--- src/rtl/encoder_8_to_3_seq_if.sv ---
// Request/index bus of the registered 8-to-3 request encoder.
// Handshake: an index transfers on a rising clk edge where out_valid & out_ready are both 1; while out_valid is 1 and out_ready is 0, out_lines is held stable.
interface encoder_8_to_3_seq_if;
  logic [7:0] in_lines;
  logic [2:0] out_lines;
  logic       out_valid;
  logic       out_ready;
  logic [7:0] pending;
  logic       drop_err;
  logic       dbg_state;

  // Encoder side.
  modport slave (
    input  in_lines,
    input  out_ready,
    output out_lines,
    output out_valid,
    output pending,
    output drop_err,
    output dbg_state
  );

  // Request source / consumer side.
  modport master (
    output in_lines,
    output out_ready,
    input  out_lines,
    input  out_valid,
    input  pending,
    input  drop_err,
    input  dbg_state
  );
endinterface

--- src/rtl/encoder_8_to_3_seq.sv ---
// Sticky pending register feeding a priority pick, presented as a 3-bit index.
// One index per accept; the presented index is never preempted.
module encoder_8_to_3_seq #(
  parameter int PRIORITY_HIGH_FIRST = 1
) (
  input  logic                        clk,
  input  logic                        rst,
  encoder_8_to_3_seq_if.slave         bus
);

  localparam logic [0:0] IDLE    = 1'b0;
  localparam logic [0:0] PRESENT = 1'b1;

  logic [0:0] state_q, state_d;
  logic [7:0] pending_q, pending_d;
  logic [2:0] out_lines_q, out_lines_d;
  logic       out_valid_q, out_valid_d;
  logic       drop_err_q, drop_err_d;

  logic       accept;
  logic [7:0] clear_mask;
  logic [7:0] avail;
  logic [2:0] winner;

  always_comb begin
    accept     = out_valid_q & bus.out_ready;
    clear_mask = 8'h00;
    if (accept) clear_mask = 8'b1 << out_lines_q;
    avail      = pending_q & ~clear_mask;
  end

  // Selection looks at registered pending only; this cycle's in_lines wait a clock.
  always_comb begin
    winner = 3'd0;
    if (PRIORITY_HIGH_FIRST != 0) begin
      for (int i = 0; i < 8; i++) begin
        if (avail[i]) winner = i[2:0];
      end
    end else begin
      for (int i = 7; i >= 0; i--) begin
        if (avail[i]) winner = i[2:0];
      end
    end
  end

  always_comb begin
    pending_d   = avail | bus.in_lines;
    drop_err_d  = drop_err_q | (|(bus.in_lines & avail));
    state_d     = state_q;
    out_lines_d = out_lines_q;
    out_valid_d = out_valid_q;
    case (state_q)
      IDLE: begin
        out_valid_d = 1'b0;
        if (pending_q != 8'h00) begin
          out_lines_d = winner;
          out_valid_d = 1'b1;
          state_d     = PRESENT;
        end
      end
      PRESENT: begin
        if (accept) begin
          if (avail != 8'h00) begin
            out_lines_d = winner;
          end else begin
            out_valid_d = 1'b0;
            state_d     = IDLE;
          end
        end
      end
      default: begin
        out_valid_d = 1'b0;
        state_d     = IDLE;
      end
    endcase
  end

  always_ff @(posedge clk) begin
    if (rst) begin
      state_q     <= IDLE;
      pending_q   <= 8'h00;
      out_lines_q <= 3'd0;
      out_valid_q <= 1'b0;
      drop_err_q  <= 1'b0;
    end else begin
      state_q     <= state_d;
      pending_q   <= pending_d;
      out_lines_q <= out_lines_d;
      out_valid_q <= out_valid_d;
      drop_err_q  <= drop_err_d;
    end
  end

  assign bus.out_lines = out_lines_q;
  assign bus.out_valid = out_valid_q;
  assign bus.pending   = pending_q;
  assign bus.drop_err  = drop_err_q;
  assign bus.dbg_state = state_q;

endmodule

--- src/flat_wrapper.sv ---
// flat-port wrapper written by rule: the top's interface ports become plain ports
module encoder_8_to_3_seq_flat 
#(
  parameter int PRIORITY_HIGH_FIRST = 1
)
  (clk, rst, bus_in_lines, bus_out_ready, bus_out_lines, bus_out_valid, bus_pending, bus_drop_err, bus_dbg_state);
  encoder_8_to_3_seq_if bus_i ();
  input  logic clk;
  input  logic rst;
  input wire logic [$bits(bus_i.in_lines)-1:0] bus_in_lines;
  input wire logic [$bits(bus_i.out_ready)-1:0] bus_out_ready;
  output wire logic [$bits(bus_i.out_lines)-1:0] bus_out_lines;
  output wire logic [$bits(bus_i.out_valid)-1:0] bus_out_valid;
  output wire logic [$bits(bus_i.pending)-1:0] bus_pending;
  output wire logic [$bits(bus_i.drop_err)-1:0] bus_drop_err;
  output wire logic [$bits(bus_i.dbg_state)-1:0] bus_dbg_state;
  assign bus_i.in_lines = bus_in_lines;
  assign bus_i.out_ready = bus_out_ready;
  assign bus_out_lines = bus_i.out_lines;
  assign bus_out_valid = bus_i.out_valid;
  assign bus_pending = bus_i.pending;
  assign bus_drop_err = bus_i.drop_err;
  assign bus_dbg_state = bus_i.dbg_state;
  encoder_8_to_3_seq #(.PRIORITY_HIGH_FIRST(PRIORITY_HIGH_FIRST)) u_core (.clk(clk), .rst(rst), .bus(bus_i));
endmodule
--- config.mk ---
export PLATFORM = ihp-sg13g2
export DESIGN_NAME = encoder_8_to_3_seq_flat
export DESIGN_NICKNAME = d
export VERILOG_FILES = /design/src/rtl/encoder_8_to_3_seq_if.sv /design/src/rtl/encoder_8_to_3_seq.sv /design/src/flat_wrapper.sv
export SDC_FILE = /design/constraint.sdc
export NUM_CORES = 1
export LEC_CHECK = 0
export ABC_AREA = 0
export BUFFER_PORTS_ARGS = -buffer_cell sg13g2_buf_2
export CAP_MARGIN = 10
export CELL_PAD_IN_SITES_DETAIL_PLACEMENT = 1
export CELL_PAD_IN_SITES_GLOBAL_PLACEMENT = 1
export CORE_AREA = 24 24 87 90
export CTS_CLUSTER_DIAMETER = 40
export DETAILED_ROUTE_END_ITERATION = 16
export DIE_AREA = 0 0 111 114
export GPL_ROUTABILITY_DRIVEN = 0
export GPL_TIMING_DRIVEN = 0
export PLACE_DENSITY = 0.75
export SYNTH_ARGS = -nofsm -noshare
export SYNTH_HDL_FRONTEND = slang
export SYNTH_SLANG_ARGS = --single-unit
--- constraint.sdc ---
create_clock -name clk -period 1.8 [get_ports clk]
set_input_delay 0.09 -clock clk [delete_from_list [all_inputs] [get_ports clk]]
set_output_delay 0.09 -clock clk [all_outputs]
set_load 0.01 [all_outputs]
==> results.py, run 1 <==
metrics = {
    "sta": {
        "timing_hold_violations_final": 0,
        "slew_violations": 0,
        "maxSlewHeadroom_pct": 90.5,
        "period_needed_ns": 1.42,
        "setup_viol": 0,
        "fin_tns_setup_ns": 0,
        "hold_ws_ns": 0.0633,
        "drv_fanout": 0,
        "max_clock_freq_mhz": 703,
        "min_period_over_period_pct": 79.0,
        "worst_pin_slew_ns": 0.238,
        "rsz0062_at_grt": "false",
        "layout_setup_ws_ns": 0.378,
        "fin_skew_ns": 0.00576,
    },
    "detailed_routing": {
        "post_drt_wl_per_cell_um": 24.9,
        "drc": 0,
        "first_pass_iters": 4,
        "avgViaCountPerCell": 5.49,
        "routed-via-count": 735,
        "ant_nets": 0,
        "drt_wl_total_um": 3330,
        "first_iter_violations": 61,
    },
    "cts": {
        "clk-insertion-delay-late_ns": 0.18,
        "cts_setup_buffers": 0,
        "numCtsBuffers": 3,
        "clk_pin_slew_worst_paths_ns": 0.08,
        "numClockSinks": 14,
        "cts_hold_buf": 0,
        "clockBufferDepth": 2,
        "cts_tree": "done",
        "root_buffer": "buf_2",
        "cts_resized": 0,
        "cts-htree-levels": 1,
    },
    "cells_and_area": {
        "fillerInstances": 289,
        "regArea_um2": 686,
        "n_antenna_cell": 0,
        "stdcell_count": 134,
        "layout-drive-gt1-share_pct": 21.6,
        "final_common_cell": "buf_2",
        "final_cell_mix": "buf_2, a21oi_1, dfrbpq_1, tiehi, inv_1",
        "area_growth_pct": 24.6,
        "nNetsFinal": 147,
        "finish.utilization_pct": 46.1,
        "multi_input_area_um2": 653,
    },
    "setup_path": {
        "slowest_delay_ns": 0.28,
        "r2r-start": "u_core.bus.out_lines[1]",
        "startpoint": "u_core.bus.out_lines[1]",
        "crit_path_end_kind": "flop",
        "worstPathRequired_ns": 1.86,
        "critical_path.max_fanout": 7,
        "critPathKind": "reg -> reg",
        "path_cells": "nand3b_1, o21ai_1, and2_1, nand4_1, and4_1, nor3_2",
        "cp_slowest_cell": "dfrbpq_1",
        "cp_data_arrival_time_ns": 1.48,
        "crit_path_start_kind": "flop",
    },
    "worst_hold_path": {
        "hold_start": "rst",
        "min_path_type": "in -> reg",
    },
    "synth": {
        "ys_seq_elements": 14,
        "synth.distinct_cells": 24,
        "yosysSeqAreaShare_pct": 48.7,
        "yosysWarnings": 1,
        "syn_area_um2": 1410,
        "syn_avg_cell_area_um2": 15.1,
        "netlist_instances": 93,
    },
    "global_route": {
        "grt.busiest_layer": "Metal2",
        "use_metal4_pct": 0,
        "grt_pass1_vias": 810,
        "use_metal3_pct": 6.25,
        "grt_max_degree": 9,
        "grt_pass1_wl_um": 5250,
        "antenna_found_initial": 0,
        "track_usage_pct": 3.84,
        "grt-ovfl-total": 0,
        "use_metal2_pct": 9.53,
    },
    "place": {
        "dp_cells": 131,
        "port_buffers": 24,
        "dp_hpwl_um": 2820,
        "dpl_worst_slack_ns": 0.441,
    },
    "power": {
        "p_leak_nw": 120,
        "max-vdd-ir-drop_mv": 2.38,
        "power_density_nw_per_um2": 372,
    },
    "die": {
        "core_area_um2": 3800,
        "ioPinCount": 25,
        "placementRows": 16,
        "taps": 0,
        "dieWidth_um": 111,
        "die_h_um": 114,
        "dieArea_um2": 12700,
        "initial_core_util_pct": 37.0,
    },
    "outcome": {
        "status": "complete, no violations",
    },
    "job": {
        "cap_viol_max_count": 0,
    },
}
==> cell type report <==
type | instances | area share [%]
clock buffers | 3 | 1.55
repair buffers | 25 | 12.8
plain buffers | 1 | 0.414
tie cells | 14 | 5.79
inverters | 10 | 3.10
multi-input cells | 67 | 37.2
flip-flops and latches | 14 | 39.1
==> Yosys cell counts <==
cell type	count	area (µm²)
inv_1	10	54.4
nor3_2	1	16.3
or3_1	2	25.4
nand3b_1	2	25.4
nor2b_1	1	9.07
dfrbpq_1	14	686
nor3_1	3	27.2
or2_1	2	18.1
a21oi_1	14	127
nand4_1	1	10.9
nand2b_1	4	36.3
nand2b_2	1	14.5
buf_1	1	7.26
a22oi_1	1	10.8
nor4_1	2	21.8
and2_1	4	36.3
nor2_1	9	65.3
o21ai_1	8	72.6
or4_1	1	14.5
and4_1	2	29.0
tiehi	1	7.26
nand2_1	3	21.8
nand3_1	3	27.2
a221oi_1	3	43.5
==> state kept, by name, indices dropped and copies added, names as in the netlist <==
name and count:
u_core.bus.pending 8, u_core.bus.out_lines 3, u_core.bus.dbg_state 1, u_core.bus.drop_err 1, u_core.bus.out_valid 1
==> worst paths after layout <==
check                                  to  slack, ns  cells after the start
setup reg to reg  u_core.bus.out_lines[1]       0.38                      6
hold / removal      u_core.bus.pending[1]       0.06                      2
setup / recovery  u_core.bus.out_lines[1]       0.38                      6
hold reg to reg     u_core.bus.pending[0]       0.36                      2
==> cells by family (layout without fill, tap and decap cells) <==
group / after synthesis / after routing / synth area share (%)
buffers and inverters: 11 / 39 / 4.38
AOI/OAI and AO/OA: 26 / 26 / 18.0
and+or+nand+nor: 41 / 41 / 28.4
DFF: 14 / 14 / 48.7
other: 1 / 14 / 0.515
==> routing by layer <==
metal | part of all wire (%) | vias up | wire length [µm]
Metal3 | 46 | 4 | 1540
Metal1 | - | 405 | -
Metal5 | 0 | - | 0
Metal2 | 53 | 326 | 1770
Metal4 | 0.75 | 0 | 25
==> through the flow <==
stage | total power, mW | instance area, µm²
after floorplan | 0.520 | 1500
after global placement | 0.564 | 1720
after detailed placement | 0.567 | 1730
after CTS | 0.661 | 1750
after global routing | 0.687 | 1750
final | 0.652 | 1750
==> critical path, delay by kind of cell, from the launching register on <==
kind | cells | cell delay (ns)
flops | 1 | 0.28
simple gates | 5 | 0.78
compound gates | 1 | 0.24
==> power by group <==
part | internal [mW] | switching, mW | total (mW)
logic | 0.0442 | 0.0553 | 0.0996
registers | 0.441 | 0.0169 | 0.458
clock network | 0.0337 | 0.0610 | 0.0948
No activity file was read; power rests on OpenSTA's default activity.
==> run 2: changes to the inputs <==
--- a/config.mk
+++ b/config.mk
@@ -5,7 +5,7 @@
 export SDC_FILE = /design/constraint.sdc
 export NUM_CORES = 1
 export LEC_CHECK = 0
-export ABC_AREA = 0
+export ABC_AREA = 1
 export BUFFER_PORTS_ARGS = -buffer_cell sg13g2_buf_2
 export CAP_MARGIN = 10
 export CELL_PAD_IN_SITES_DETAIL_PLACEMENT = 1
@@ -16,7 +16,7 @@
 export DIE_AREA = 0 0 111 114
 export GPL_ROUTABILITY_DRIVEN = 0
 export GPL_TIMING_DRIVEN = 0
-export PLACE_DENSITY = 0.75
+export PLACE_DENSITY = 0.78
 export SYNTH_ARGS = -nofsm -noshare
 export SYNTH_HDL_FRONTEND = slang
 export SYNTH_SLANG_ARGS = --single-unit
==> constraint.sdc (replaced) <==
create_clock -name clk -period 1.43 [get_ports clk]
set_input_delay 0.0715 -clock clk [delete_from_list [all_inputs] [get_ports clk]]
set_output_delay 0.0715 -clock clk [all_outputs]
set_load 0.01 [all_outputs]
==> results.py, run 2 <==
metrics = {
    "outcome": {
        "status": "complete, no violations",
    },
    "cells_and_area": {
        "final_cell_mix": "buf_2, nand2_1, inv_1",
        "final_common_cell": "buf_2",
        "multi_input_area_um2": 635,
        "area_growth_pct": 25.4,
        "nNetsFinal": 170,
        "n_antenna_cell": 0,
        "stdcell_area_um2": 1830,
        "regArea_um2": 686,
        "layout-drive-gt1-share_pct": 21.7,
        "fillerInstances": 297,
        "largest_register_ffs": 8,
    },
    "detailed_routing": {
        "drt_wl_total_um": 3410,
        "drc": 0,
        "routed-via-count": 807,
        "ant_nets": 0,
        "post_drt_wl_per_cell_um": 21.7,
        "avgViaCountPerCell": 5.14,
        "first_pass_iters": 4,
        "first_iter_violations": 34,
    },
    "synth": {
        "synth_compound_area_share_pct": 13.2,
        "ys_seq_elements": 14,
        "synth_comb_area_leader": "simple AND/OR/NAND/NOR gates",
        "synth-simple-area-share_pct": 30.4,
        "yosysWarnings": 1,
        "synthTopCellsByCount": "nand2_1, inv_1, dfrbpq_1, nor2_1, a21oi_1",
        "synth-xor-area-share_pct": 0,
        "yosysSeqAreaShare_pct": 47.1,
        "syn_avg_cell_area_um2": 12.9,
        "synth_area_leader_cell": "dfrbpq_1",
        "synth_most_common_cell": "nand2_1",
        "synth_top_area_share_pct": 47.1,
        "netlist_instances": 113,
        "synthTopCellsByArea": "dfrbpq_1, nand2_1, a21oi_1",
        "yosys_most_used_dff": "dfrbpq_1",
        "synth_mux_area_share_pct": 0,
        "synth.distinct_cells": 19,
        "syn_area_um2": 1460,
    },
    "setup_path": {
        "r2r-start": "u_core.bus.out_lines[2]",
        "r2r_slack_ns": 0.17,
        "worstPathRequired_ns": 1.50,
        "critPathKind": "reg -> reg",
        "rr_endpoint": "u_core.bus.out_lines[2]",
        "crit_path_end_kind": "flop",
        "cp_data_arrival_time_ns": 1.34,
        "slowest_delay_ns": 0.24,
        "rr_worst_depth": 9,
        "path_cells": "nand3_1, o21ai_1, nand2_2, nor2_2, nand2_2, nand3_1, inv_2, nor2_1, nor2_1",
        "cp_slowest_cell": "o21ai_1",
        "crit_path_start_kind": "flop",
        "critical_path.max_fanout": 4,
    },
    "sta": {
        "min_period_over_period_pct": 88.4,
        "timing_hold_violations_final": 0,
        "rsz0062_at_grt": "false",
        "worst_pin_slew_ns": 0.205,
        "fin_skew_ns": 0.00424,
        "slew_violations": 0,
        "setup_viol": 0,
        "fin_tns_setup_ns": 0,
        "drv_fanout": 0,
        "period_needed_ns": 1.26,
        "max_clock_freq_mhz": 791,
        "maxSlewHeadroom_pct": 91.8,
    },
    "global_route": {
        "antenna_found_initial": 0,
        "track_usage_pct": 3.85,
        "grt-ovfl-total": 0,
        "grt_pass1_vias": 840,
        "grt_pass1_wl_um": 5280,
        "grt_max_degree": 9,
    },
    "place": {
        "dp_hpwl_um": 2850,
        "place_area_um2": 1770,
        "port_buffers": 23,
    },
    "die": {
        "dieArea_um2": 12700,
        "dieWidth_um": 111,
        "core_area_um2": 3800,
        "die_h_um": 114,
        "ioPinCount": 25,
        "initial_core_util_pct": 38.3,
        "placementRows": 16,
        "taps": 0,
    },
    "power": {
        "p_leak_nw": 112,
        "max-vdd-ir-drop_mv": 3.50,
        "power_density_nw_per_um2": 455,
    },
    "cts": {
        "numCtsBuffers": 3,
        "clk_pin_slew_worst_paths_ns": 0.08,
        "root_buffer": "buf_2",
        "clockBufferDepth": 2,
        "clk-insertion-delay-late_ns": 0.18,
        "cts_tree": "done",
        "cts-htree-levels": 1,
        "numClockSinks": 14,
    },
    "worst_hold_path": {
        "hold_depth": 2,
        "min_path_type": "in -> reg",
        "holdPathEnd": "u_core.bus.pending[4]",
        "hold_start": "rst",
    },
    "job": {
        "cap_viol_max_count": 0,
    },
}
run 2: timing repair:
item,in CTS,in global routing
hold buffers,0,0
setup buffers,0,4
gates resized for setup,0,1
endpoints found under the setup margin,0,1
run 2: how the worst max path moves through the flow:
| stage | endpoint | slack, ns | cells after the start | from |
|---|---|---|---|---|
| 2_1_floorplan | u_core.bus.out_lines[1] | 0.34 | 9 | u_core.bus.out_lines[2] |
| 3_3_place_gp | u_core.bus.out_lines[2] | 0.19 | 9 | u_core.bus.out_lines[2] |
| 3_5_place_dp | u_core.bus.out_lines[2] | 0.16 | 9 | u_core.bus.out_lines[2] |
| 4_1_cts | u_core.bus.out_lines[2] | 0.12 | 9 | u_core.bus.out_lines[2] |
| 5_1_grt | u_core.bus.out_lines[0] | 0.04 | 10 | u_core.bus.out_lines[2] |
| 6_report | u_core.bus.out_lines[2] | 0.17 | 9 | u_core.bus.out_lines[2] |
run 2: critical path: cells and delay by family (launching register included):
family	cells	cell delay, ns
AOI/OAI and AO/OA	1	0.24
buffers and inverters	1	0.04
DFF	1	0.23
and+or+nand+nor	7	0.63
run 2: logic make-up after synthesis:
kind of cell,Yosys count
flops,14
compound gates,20
simple gates,55
other cells,1
buf+inv,23
run 2: report_power, final:
group	internal, mW	total [mW]	switching [mW]
combinational	0.0544	0.135	0.0807
clock	0.0424	0.122	0.0793
sequential	0.555	0.574	0.0187
run 2: stage by stage:
step | hold slack [ns] | worst slack (ns) | instances | util (%) | power, mW
after global placement | 0.250 | 0.190 | 149 | 46.3 | 0.712
after CTS | 0.0533 | 0.122 | 153 | 47.2 | 0.835
after detailed placement | 0.256 | 0.157 | 150 | 46.5 | 0.717
after floorplan | 0.179 | 0.345 | 126 | - | 0.658
final | 0.0546 | 0.165 | 157 | 48.0 | 0.831
after global routing | 0.0548 | 0.0394 | 157 | 48.0 | 0.875
run 2: per-layer routing:
layer   vias to the layer above  wire (µm)  track usage, %
Metal5                        -          0               0
Metal4                        0         41               0
Metal3                       10       1420            5.71
Metal2                      353       1960            10.3
Metal1                      444          -               -
run 2: cell type report:
type	instances	share of cell area, %
Inverter	22	6.75
Buffer	1	0.397
Tie cell	14	5.56
Multi-Input combinational cell	75	34.8
Timing Repair Buffer	28	13.5
Clock buffer	3	1.49
Sequential cell	14	37.5
==> run 3: changes to the inputs <==
--- a/config.mk
+++ b/config.mk
@@ -11,12 +11,12 @@
 export CELL_PAD_IN_SITES_DETAIL_PLACEMENT = 1
 export CELL_PAD_IN_SITES_GLOBAL_PLACEMENT = 1
 export CORE_AREA = 24 24 87 90
-export CTS_CLUSTER_DIAMETER = 40
 export DETAILED_ROUTE_END_ITERATION = 16
 export DIE_AREA = 0 0 111 114
 export GPL_ROUTABILITY_DRIVEN = 0
 export GPL_TIMING_DRIVEN = 0
 export PLACE_DENSITY = 0.78
+export RECOVER_POWER = 50
 export SYNTH_ARGS = -nofsm -noshare
 export SYNTH_HDL_FRONTEND = slang
 export SYNTH_SLANG_ARGS = --single-unit
==> results.py, run 3 (synthesized netlist as in run 2, its figures left out) <==
metrics = {
    "cells_and_area": {
        "final_cell_mix": "nand2_1, inv_1, buf_1",
        "largest_register_ffs": 8,
        "n_antenna_cell": 0,
        "nNetsFinal": 170,
        "final_common_cell": "nand2_1",
        "stdcell_area_um2": 1800,
        "area_growth_pct": 23.7,
        "layout-drive-gt1-share_pct": 12.7,
    },
    "sta": {
        "rsz0062_at_grt": "false",
        "setup_viol": 0,
        "layout_setup_ws_ns": 0.175,
        "worst_pin_slew_ns": 0.203,
        "fin_skew_ns": 0.00673,
        "timing_hold_violations_final": 0,
        "period_needed_ns": 1.25,
        "slew_violations": 0,
        "maxSlewHeadroom_pct": 91.9,
        "drv_fanout": 0,
        "max_clock_freq_mhz": 797,
        "min_period_over_period_pct": 87.8,
        "fin_tns_setup_ns": 0,
    },
    "global_route": {
        "grt-ovfl-total": 0,
        "grt_pass1_wl_um": 5280,
        "grt_max_degree": 9,
        "grt.busiest_layer": "Metal2",
        "use_metal4_pct": 0,
        "grt_pass1_vias": 840,
        "use_metal2_pct": 10.3,
        "use_metal3_pct": 5.71,
        "track_usage_pct": 3.85,
        "antenna_found_initial": 0,
    },
    "cts": {
        "cts_tree": "done",
        "clk-insertion-delay-late_ns": 0.18,
        "numClockSinks": 14,
        "root_buffer": "buf_2",
        "clk_pin_slew_worst_paths_ns": 0.08,
        "cts-htree-levels": 1,
        "clockBufferDepth": 2,
        "numCtsBuffers": 3,
    },
    "setup_path": {
        "slowest_delay_ns": 0.24,
        "cp_data_arrival_time_ns": 1.33,
        "r2r_slack_ns": 0.18,
        "r2r-start": "u_core.bus.out_lines[2]",
        "worstPathRequired_ns": 1.50,
        "startpoint": "u_core.bus.out_lines[2]",
        "critPathKind": "reg -> reg",
        "cp_slowest_cell": "o21ai_1",
        "crit_path_end_kind": "flop",
        "crit_path_start_kind": "flop",
        "cp_top_family": "simple AND/OR/NAND/NOR gates",
        "rr_worst_depth": 9,
        "rr_endpoint": "u_core.bus.out_lines[2]",
        "critical_path.max_fanout": 4,
        "cp_num_buf_inv": 1,
        "path_cells": "nand3_1, o21ai_1, nand2_2, nor2_2, nand2_2, nand3_1, inv_2, nor2_1, nor2_1",
    },
    "place": {
        "place_area_um2": 1770,
        "dpl_worst_slack_ns": 0.157,
        "dp_hpwl_um": 2850,
        "port_buffers": 23,
    },
    "die": {
        "die_h_um": 114,
        "dieWidth_um": 111,
        "ioPinCount": 25,
        "initial_core_util_pct": 38.3,
        "core_area_um2": 3800,
        "taps": 0,
        "placementRows": 16,
        "dieArea_um2": 12700,
    },
    "worst_hold_path": {
        "holdPathEnd": "u_core.bus.pending[4]",
        "hold_depth": 2,
        "min_path_type": "in -> reg",
        "hold_start": "rst",
    },
    "detailed_routing": {
        "drc": 0,
        "post_drt_wl_per_cell_um": 21.7,
        "ant_nets": 0,
        "first_iter_violations": 32,
        "drt_wl_total_um": 3410,
        "routed-via-count": 802,
        "first_pass_iters": 4,
        "avgViaCountPerCell": 5.11,
    },
    "power": {
        "p_leak_nw": 112,
        "power_density_nw_per_um2": 457,
        "max-vdd-ir-drop_mv": 3.25,
    },
    "job": {
        "cap_viol_max_count": 0,
    },
    "outcome": {
        "status": "complete, no violations",
    },
}
[run 3: worst register-to-register path: stages (launching register included)]
cell and delay [ns]:
dfrbpq_1 0.23, nand3_1 0.19, o21ai_1 0.24, nand2_2 0.10, nor2_2 0.08, nand2_2 0.08, nand3_1 0.08, inv_2 0.04
nor2_1 0.05, nor2_1 0.04
[run 3: how the worst max path moves through the flow]
stage	end	depth (start not counted)
floorplan	u_core.bus.out_lines[1]	9
global placement	u_core.bus.out_lines[2]	9
detailed placement	u_core.bus.out_lines[2]	9
CTS	u_core.bus.out_lines[2]	9
global route	u_core.bus.out_lines[0]	10
finish	u_core.bus.out_lines[2]	9
[run 3: final cells by class]
| cell class | count | area, µm² |
|---|---|---|
| tie | 14 | 102 |
| fill | 304 | 2000 |
| multi-input combinational | 75 | 635 |
| clock buffer | 3 | 27.2 |
| buffer | 1 | 7.26 |
| inverter | 22 | 123 |
| sequential | 14 | 686 |
| timing repair buffer | 28 | 221 |
[run 3: what timing repair did]
| action | in CTS | in global routing |
|---|---|---|
| setup buffers | 0 | 4 |
| endpoints found under the setup margin | 0 | 1 |
| resized for setup | 0 | 1 |
| hold buffers | 0 | 0 |
[run 3: metrics by stage]
step / utilization [%] / cells / total power, mW / hold WS (ns)
after floorplan: - / 126 / 0.658 / 0.179
after global placement: 46.3 / 149 / 0.712 / 0.250
after detailed placement: 46.5 / 150 / 0.717 / 0.256
after CTS: 47.2 / 153 / 0.835 / 0.0533
after global routing: 47.4 / 157 / 0.868 / 0.0548
final: 47.4 / 157 / 0.823 / 0.0542
[run 3: routing by layer]
metal / share of wire, % / routed length [µm]
Metal5: 0 / 0
Metal4: 2.0 / 68
Metal2: 56 / 1910
Metal3: 42 / 1430
[run 3: report_power, final]
group	internal [mW]	switching, mW
Clock	0.0424	0.0786
Combinational	0.0484	0.0807
Sequential	0.555	0.0182
